===== src/rtl/ex_mem_pkg.sv =====
// Shared constants and types for the EX/MEM pipeline latch.
// Holds the widths, the RUN/HALTED state encoding and the overflow-count helper.
package ex_mem_pkg;

  localparam int DATA_W = 16;
  localparam int REG_W  = 3;
  localparam int CNT_W  = 8;

  localparam logic [CNT_W-1:0] CNT_MAX = '1;

  typedef enum logic {
    RUN    = 1'b0,
    HALTED = 1'b1
  } state_t;

  // Saturating increment: the overflow count sticks at all-ones.
  function automatic logic [CNT_W-1:0] sat_inc(input logic [CNT_W-1:0] val);
    return (val == CNT_MAX) ? val : val + 1'b1;
  endfunction

endpackage


===== src/rtl/ex_mem_latch_dff_en16.sv =====
// 16-bit register with synchronous active-high reset and load enable.
// Used for the wide data fields of the EX/MEM latch.
module dff_en16
  import ex_mem_pkg::*;
(
  input  logic              clk,
  input  logic              rst,
  input  logic              en,
  input  logic [DATA_W-1:0] d,
  output logic [DATA_W-1:0] q
);

  always_ff @(posedge clk) begin
    if (rst) begin
      q <= '0;
    end else if (en) begin
      q <= d;
    end
  end

endmodule


===== src/rtl/ex_mem_latch.sv =====
// EX/MEM pipeline latch with flush/stall, a sticky halt state and an overflow counter.
// Operand forwarding compare is built only when EX_FWD_EN is defined.
module ex_mem_latch
  import ex_mem_pkg::*;
(
  input  logic              clk,
  input  logic              rst,
  input  logic              ex_valid,
  input  logic [DATA_W-1:0] ex_alu_out,
  input  logic              ex_ofl,
  input  logic [DATA_W-1:0] ex_st_data,
  input  logic [REG_W-1:0]  ex_wr_reg,
  input  logic              ex_reg_wr,
  input  logic              ex_mem_wr,
  input  logic              ex_mem_rd,
  input  logic              ex_halt,
  input  logic              stall,
  input  logic              flush,
  input  logic [REG_W-1:0]  id_rs,
  input  logic [REG_W-1:0]  id_rt,
  output logic              mem_valid,
  output logic [DATA_W-1:0] mem_alu_out,
  output logic              mem_ofl,
  output logic [DATA_W-1:0] mem_st_data,
  output logic [REG_W-1:0]  mem_wr_reg,
  output logic              mem_reg_wr,
  output logic              mem_mem_wr,
  output logic              mem_mem_rd,
  output logic              mem_halt,
  output logic              halted,
  output logic              fwd_a,
  output logic              fwd_b,
  output logic [CNT_W-1:0]  ofl_cnt
);

  genvar gi;

  state_t state_reg;
  logic   load;
  logic   bubble;

  // Bubble covers both an explicit flush and the halted state swallowing loads.
  assign bubble = flush | (~stall & (state_reg == HALTED));
  assign load   = ~flush & ~stall & (state_reg == RUN);
  assign halted = (state_reg == HALTED);

  logic [1:0][DATA_W-1:0] wide_d;
  logic [1:0][DATA_W-1:0] wide_q;

  assign wide_d[0]   = ex_alu_out;
  assign wide_d[1]   = ex_st_data;
  assign mem_alu_out = wide_q[0];
  assign mem_st_data = wide_q[1];

  for (gi = 0; gi < 2; gi++) begin : g_wide
    dff_en16 u_dff (
      .clk (clk),
      .rst (rst),
      .en  (load),
      .d   (wide_d[gi]),
      .q   (wide_q[gi])
    );
  end

  always_ff @(posedge clk) begin
    if (rst) begin
      state_reg  <= RUN;
      mem_valid  <= 1'b0;
      mem_ofl    <= 1'b0;
      mem_wr_reg <= '0;
      mem_reg_wr <= 1'b0;
      mem_mem_wr <= 1'b0;
      mem_mem_rd <= 1'b0;
      mem_halt   <= 1'b0;
      ofl_cnt    <= '0;
    end else if (bubble) begin
      mem_valid  <= 1'b0;
      mem_ofl    <= 1'b0;
      mem_reg_wr <= 1'b0;
      mem_mem_wr <= 1'b0;
      mem_mem_rd <= 1'b0;
      mem_halt   <= 1'b0;
    end else if (load) begin
      // Data is always captured; controls only survive for a valid instruction.
      mem_valid  <= ex_valid;
      mem_wr_reg <= ex_wr_reg;
      mem_ofl    <= ex_valid & ex_ofl;
      mem_reg_wr <= ex_valid & ex_reg_wr;
      mem_mem_wr <= ex_valid & ex_mem_wr;
      mem_mem_rd <= ex_valid & ex_mem_rd;
      mem_halt   <= ex_valid & ex_halt;
      if (ex_valid & ex_ofl) begin
        ofl_cnt <= sat_inc(ofl_cnt);
      end
      if (ex_valid & ex_halt) begin
        state_reg <= HALTED;
      end
    end
  end

`ifdef EX_FWD_EN
  logic [1:0][REG_W-1:0] id_src;
  logic [1:0]            fwd_vec;
  logic                  fwd_ok;

  assign id_src[0] = id_rs;
  assign id_src[1] = id_rt;
  // A load result is not available yet, so it never forwards from this stage.
  assign fwd_ok    = mem_valid & mem_reg_wr & ~mem_mem_rd;

  for (gi = 0; gi < 2; gi++) begin : g_fwd
    assign fwd_vec[gi] = fwd_ok & (mem_wr_reg == id_src[gi]);
  end

  assign fwd_a = fwd_vec[0];
  assign fwd_b = fwd_vec[1];
`else
  logic unused_fwd_ins;

  assign unused_fwd_ins = ^{id_rs, id_rt};
  assign fwd_a          = 1'b0;
  assign fwd_b          = 1'b0;
`endif

endmodule


===== config.mk =====
export PLATFORM = asap7
export DESIGN_NAME = ex_mem_latch
export DESIGN_NICKNAME = d
export VERILOG_FILES = /design/src/rtl/ex_mem_pkg.sv /design/src/rtl/ex_mem_latch_dff_en16.sv /design/src/rtl/ex_mem_latch.sv
export SDC_FILE = /design/constraint.sdc
export NUM_CORES = 1
export LEC_CHECK = 0
export ABC_AREA = 1
export BUFFER_PORTS_ARGS = -buffer_cell BUFx2_ASAP7_75t_R
export CAP_MARGIN = 20
export CORE_MARGIN = 1
export CORE_UTILIZATION = 55
export CORNER = BC
export CTS_BUF_LIST = BUFx8_ASAP7_75t_R
export CTS_CLUSTER_SIZE = 28
export DETAILED_ROUTE_END_ITERATION = 12
export HOLD_SLACK_MARGIN = 10.0
export PLACE_DENSITY = 0.88
export SLEW_MARGIN = 15
export SYNTH_ARGS = -nofsm -noshare
export SYNTH_HDL_FRONTEND = slang
export SYNTH_SLANG_ARGS = --single-unit

===== constraint.sdc =====
# times in ps, capacitances in fF
create_clock -name clk -period 355 [get_ports clk]
set_input_delay 71 -clock clk [delete_from_list [all_inputs] [get_ports clk]]
set_output_delay 71 -clock clk [all_outputs]
set_load 10 [all_outputs]

==> results of run 1 <==
==> metal layers <==
metal	up-vias	part of all wire [%]	wire length, um
M7	-	0	0
M6	0	0	0
M5	0	8.3	52
M4	56	9.8	62
M3	143	44	280
M2	1197	37	234
M1	986	-	-
==> where the power goes <==
part / total (mW) / leakage, nW / internal, mW / switching [mW]
clock: 0.156 / 1.06 / 0.0809 / 0.0749
sequential: 0.230 / 8.14 / 0.226 / 0.00392
combinational: 0.115 / 16.4 / 0.0428 / 0.0719
total: 0.501 / 25.6 / 0.350 / 0.151
==> kinds of logic after synthesis <==
kind of cell	after synthesis
AO/OA/AOI/OAI	93
XOR/XNOR	4
buffers and inverters	72
flip-flops	50
other	1
AND/OR/NAND/NOR	41
==> how the worst max path moves through the flow <==
stage          startpoint                     to  slack, ps
2_1_floorplan         rst  g_wide[0].u_dff.q[15]        169
3_3_place_gp        flush   g_wide[1].u_dff.q[0]        137
3_5_place_dp        flush             mem_reg_wr        137
4_1_cts        ofl_cnt[4]             ofl_cnt[4]        140
5_1_grt        ofl_cnt[4]             ofl_cnt[4]        134
6_report       ofl_cnt[4]             ofl_cnt[4]        139
==> synthesized netlist by cell type (3+ instances only) <==
cell / instances / share of area, %
DFFHQNx1: 50 / 43
BUFx2: 6 / 1.3
NOR2x1: 15 / 3.9
XOR2x2: 4 / 1.9
OA21x2: 75 / 23
INVx1: 53 / 6.9
BUFx3: 9 / 2.3
AOI21x1: 7 / 2.4
NOR3x1: 5 / 2.4
AOI22x1: 3 / 1.3
NOR2x2: 4 / 1.7
OAI21x1: 7 / 2.4
NAND2x1: 10 / 2.6
==> critical path: cells and delay by family (launching register included) <==
kind,cells,cell delay [ps]
flops,1,56
buf+inv,2,49
==> layout by cell type (no fill, tap or decap), drive strengths merged <==
cell type	n
NAND3	1
AND3	1
NOR3	6
AOI22	3
AO21	1
OA21	75
CKINVDC	1
BUF	103
AOI21	7
XOR2	4
DFFHQN	50
INV	56
TIELO	2
AND2	2
NOR2	19
OAI21	7
NAND2	12
==> area by class of cell <==
cell class                 count  area share (%)
clock buffer                   6            2.48
clock inverter                 2           0.930
inverter                      55            5.79
multi-input combinational    138            35.5
sequential                    50            34.4
tap                           56            3.86
tie                            2           0.207
timing repair buffer          97            16.8
==> stage by stage <==
stage	hold slack, ps	cell area, um2
after floorplan	51.1	33.6
after global placement	46.0	40.9
after detailed placement	46.1	40.9
after CTS	44.4	42.3
after global routing	44.8	42.3
final	44.7	42.3
==> impl_metrics.toml, run 1 <==
[yosys]
synth_comb_area_leader = "compound AO/OA/AOI/OAI gates"
synth-xor-area-share_pct = 1.91
syn_inst = 261
yosys.area_share.simple_pct = 13.6
avgSynthCellArea_um2 = 0.129
synth_cell_types = 24
synth-main-ff-cell = "DFFHQNx1"
synth_fa_ha_area_share_pct = 0
synth_compound_area_share_pct = 29.2
synth_seq_cells = 50
synth.cell_area_um2 = 33.6
ys_warn_count = 1
synth.yosys.seq_area_share_pct = 43.4
async_reset_ff_share_pct = 0

[grt]
grt.total_usage_pct = 8.20
grtUsagem2_pct = 16.4
gr-usage-m3_pct = 15.2
grt_pass1_wl_mm = 1.05
grt_pass1_vias = 2486
m4_usage_pct = 3.98
grt-ovfl-total = 0
gr-max-usage-layer = "M2"
grt_start_max_net_pins = 39

[critical_path]
worstPathMaxFanout = 5
r2r_start = "halted"
critPathMaxStageDelay_ps = 56
worstSetupPathType = "register to output pin"
cp_slowest_cell = "DFFHQNx1"
critPathCaptureType = "output pin"
reg2reg_slack_ps = 173
start_kind = "register"
cp.arrival_ps = 145
r2r_end = "g_wide[0].u_dff.q[13]"
reg2reg_depth = 5
crit_path_cell_trace = "INVx1 > BUFx2"
critPathRequiredTime_ps = 284

[clock_network]
clk_latency_ps = 37
cts.clk_slew.worst_paths_ps = 15
cts-buffers-inserted = 5
htreeDepth = 2
hold_buffers = 0
cts_sinks = 50
cts_buffer_depth = 2
cts_tree = "built"
cts.repair.resized = 0
postCtsSetupBuffers = 0
ctsRootBufferMaster = "BUFx8"

[cells_and_area]
stdcell_count = 406
syn_to_final_growth_pct = 26.0
multi_input_area_um2 = 15.0
drive_above_1_share_pct = 55.7
final_util_pct = 72.0
largest_reg_flops = 32
nets = 400
fillers = 328
diodes = 0
regArea_um2 = 14.6

[sta]
drv_slew = 0
fin_ws_ps = 139
rsz0062_at_grt = "no"
worst_pin_slew_ps = 78.2
hold_viol = 0
fmax_mhz = 4640
setup_violations = 0
relSlewSlack_pct = 75.6
clock_skew_ps = 2.58
post-route-min-period_ps = 216
tns_ps = 0
finalCritPeriodShare_pct = 60.7

[placement]
post-place-ws_ps = 137
gp_congestion = 0.543
io_buffers = 94
dp_hpwl_um = 496
dpl.cell_count = 398

[detailed_routing]
dr.pass1.iters = 3
wl_per_cell_um = 1.55
drtAntennaViolNets = 0
finalWirelength_um = 630
drc = 0
via_per_inst = 5.87
num_vias = 2382
drt_iter0_drc = 41

[die]
ios = 103
coreArea_um2 = 58.8
initial_core_util_pct = 57.1
dieHeight_um = 9.82
die_w_um = 9.82
dieArea_um2 = 96.3
rows = 28

[outcome]
status = "finished, final reports clean"

[power_and_ir_drop]
finalPower_uw = 501
leakage_nw = 25.6
power_density_mw_per_mm2 = 11800
ir_worst_vdd_uv = 4570

[hold_path]
worstHoldStart = "ex_mem_rd"
holdPathEnd = "mem_mem_rd"
min_path_cells = 3
hold_path.class = "primary input to register"

[job]
drv_cap = 0
Power figures use the tool's default switching activity.
==> inputs of run 2 (changes only) <==
- ABC_AREA: 1 -> 0
- CORE_UTILIZATION: 55 -> 45
- PLACE_DENSITY: 0.88 -> 0.79
- clock period: 355 -> 185 ps (I/O delays scaled with it)
==> impl_metrics.toml, run 2 <==
[outcome]
status = "finished, final reports clean"

[yosys]
synth_fa_ha_area_share_pct = 0
yosys.area_share.simple_pct = 12.2
synth_area_leader_cell = "DFFHQNx1"
synth-xor-area-share_pct = 0
synth-main-ff-cell = "DFFHQNx1"
ys_warn_count = 1
synth_seq_cells = 50
synth_compound_area_share_pct = 28.3
yosys-top-cells-count = "INVx1, DFFHQNx1, AO21x1"
synth_top_area_share_pct = 47.1
yosysMostFrequentCell = "INVx1"
synth.yosys.seq_area_share_pct = 47.1
synth.cell_area_um2 = 31.0
synth_cell_types = 24
syn_inst = 249
avgSynthCellArea_um2 = 0.124
async_reset_ff_share_pct = 0
synth_comb_area_leader = "compound AO/OA/AOI/OAI gates"
synth_area_leaders = "DFFHQNx1, OA211x2, AO21x1"

[cells_and_area]
final_util_pct = 60.7
largest_reg_flops = 32
diodes = 0
final_common_cell = "BUFx2"
multi_input_area_um2 = 12.6
regArea_um2 = 14.6
syn_to_final_growth_pct = 31.1
final_cell_mix = "BUFx2, INVx1, DFFHQNx1, AO21x1, OA211x2"
drive_above_1_share_pct = 48.7
fillers = 384
nets = 397

[detailed_routing]
drtAntennaViolNets = 0
wl_per_cell_um = 1.65
drt_iter0_drc = 68
num_vias = 2512
drc = 0
dr.pass1.iters = 2
via_per_inst = 6.17
finalWirelength_um = 672

[die]
dieHeight_um = 10.3
coreArea_um2 = 66.9
initial_core_util_pct = 46.3
rows = 30
die_w_um = 10.3
ios = 103
dieArea_um2 = 106

[placement]
dp_hpwl_um = 508
io_buffers = 94
gp_congestion = 0.526
post-place-ws_ps = 9.70

[clock_network]
clk_latency_ps = 37
cts_tree = "built"
ctsRootBufferMaster = "BUFx8"
cts-buffers-inserted = 5
cts_buffer_depth = 2
cts.clk_slew.worst_paths_ps = 14
htreeDepth = 2
cts.repair.resized = 0
cts_sinks = 50

[grt]
m4_usage_pct = 3.89
gr-max-usage-layer = "M2"
grt_start_max_net_pins = 28
grt-ovfl-total = 0
grt_pass1_vias = 2449
gr-usage-m3_pct = 14.3
grtUsagem2_pct = 16.3
grt.total_usage_pct = 7.73
grt_pass1_wl_mm = 1.09

[job]
drv_cap = 0

[sta]
post-route-min-period_ps = 173
rsz0062_at_grt = "no"
hold_viol = 0
fmax_mhz = 5770
setup_violations = 0
finalCritPeriodShare_pct = 93.7
clock_skew_ps = 1.69
worst_pin_slew_ps = 48.6
timing.hold.ws_ps = 18.6
drv_slew = 0
fin_ws_ps = 11.7
tns_ps = 0
relSlewSlack_pct = 84.8

[critical_path]
critPathRequiredTime_ps = 220
worstPathMaxFanout = 7
critPathCaptureType = "register"
worstSetupPathType = "register to register"
start_kind = "register"
cp.arrival_ps = 209

[power_and_ir_drop]
finalPower_uw = 945
ir_worst_vdd_uv = 6810
power_density_mw_per_mm2 = 23300
leakage_nw = 24.9

[hold_path]
hold_path.class = "primary input to register"
run 2: changes by cell type in the layout (fill, tap and decap cells not counted), sizes merged, moves of 5 or more:
| cell | change |
|---|---|
| AND3 | +8 |
| AO21 | +40 |
| AOI21 | -6 |
| BUF | +12 |
| NAND2 | -9 |
| NOR2 | -13 |
| NOR3 | -6 |
| OA21 | -70 |
| OA211 | +37 |
| OAI21 | -5 |
run 2: where the power goes:
part	internal, mW	switching (mW)	total, mW
sequential	0.434	0.00652	0.441
combinational	0.0852	0.135	0.220
clock	0.150	0.134	0.284
total	0.669	0.275	0.945
run 2: cells by family after synthesis:
family,count (synthesis)
AOI/OAI and AO/OA,86
buffers and inverters,72
DFF,50
and+or+nand+nor,40
other,1
run 2: final timing paths:
| kind | cells past startpoint | startpoint | slack, ps | end |
|---|---|---|---|---|
| worst min register to register | 1 | ofl_cnt[7] | 43 | ofl_cnt[7] |
| worst max register to register | 4 | ofl_cnt[2] | 12 | ofl_cnt[6] |
| worst min-delay path | 2 | ex_st_data[3] | 19 | g_wide[1].u_dff.q[3] |
| worst max-delay path | 4 | ofl_cnt[2] | 12 | ofl_cnt[6] |
run 2: layout make-up:
cell class	instances	share of cell area, %
Timing Repair Buffer	109	20.2
Tie cell	2	0.215
Clock inverter	2	0.251
Tap cell	60	4.31
Sequential cell	50	35.9
Multi-Input combinational cell	126	30.9
Inverter	52	5.64
Clock buffer	6	2.58
run 2: metrics by stage:
step / std cells / cell area (um2)
after floorplan: 250 / 31.0
after global placement: 398 / 39.4
after detailed placement: 398 / 39.4
after CTS: 407 / 40.6
after global routing: 407 / 40.6
final: 407 / 40.6
run 2: critical path, stage by stage, from the launching register on:
cell and delay, ps:
DFFHQNx1 40, OR4x1 34, OR5x1 52, OR4x1 30, AND3x2 13
run 2: layer usage:
| metal | routed length [um] | up-vias |
|---|---|---|
| M6 | 0 | 0 |
| M3 | 299 | 158 |
| M1 | - | 1026 |
| M2 | 261 | 1272 |
| M7 | 0 | - |
| M5 | 46 | 0 |
| M4 | 65 | 56 |
run 2: timing repair:
item                      4_1_cts  5_1_grt
hold endpoints to repair        1        0
setup buffers                   0        0
hold buffers                    1        0
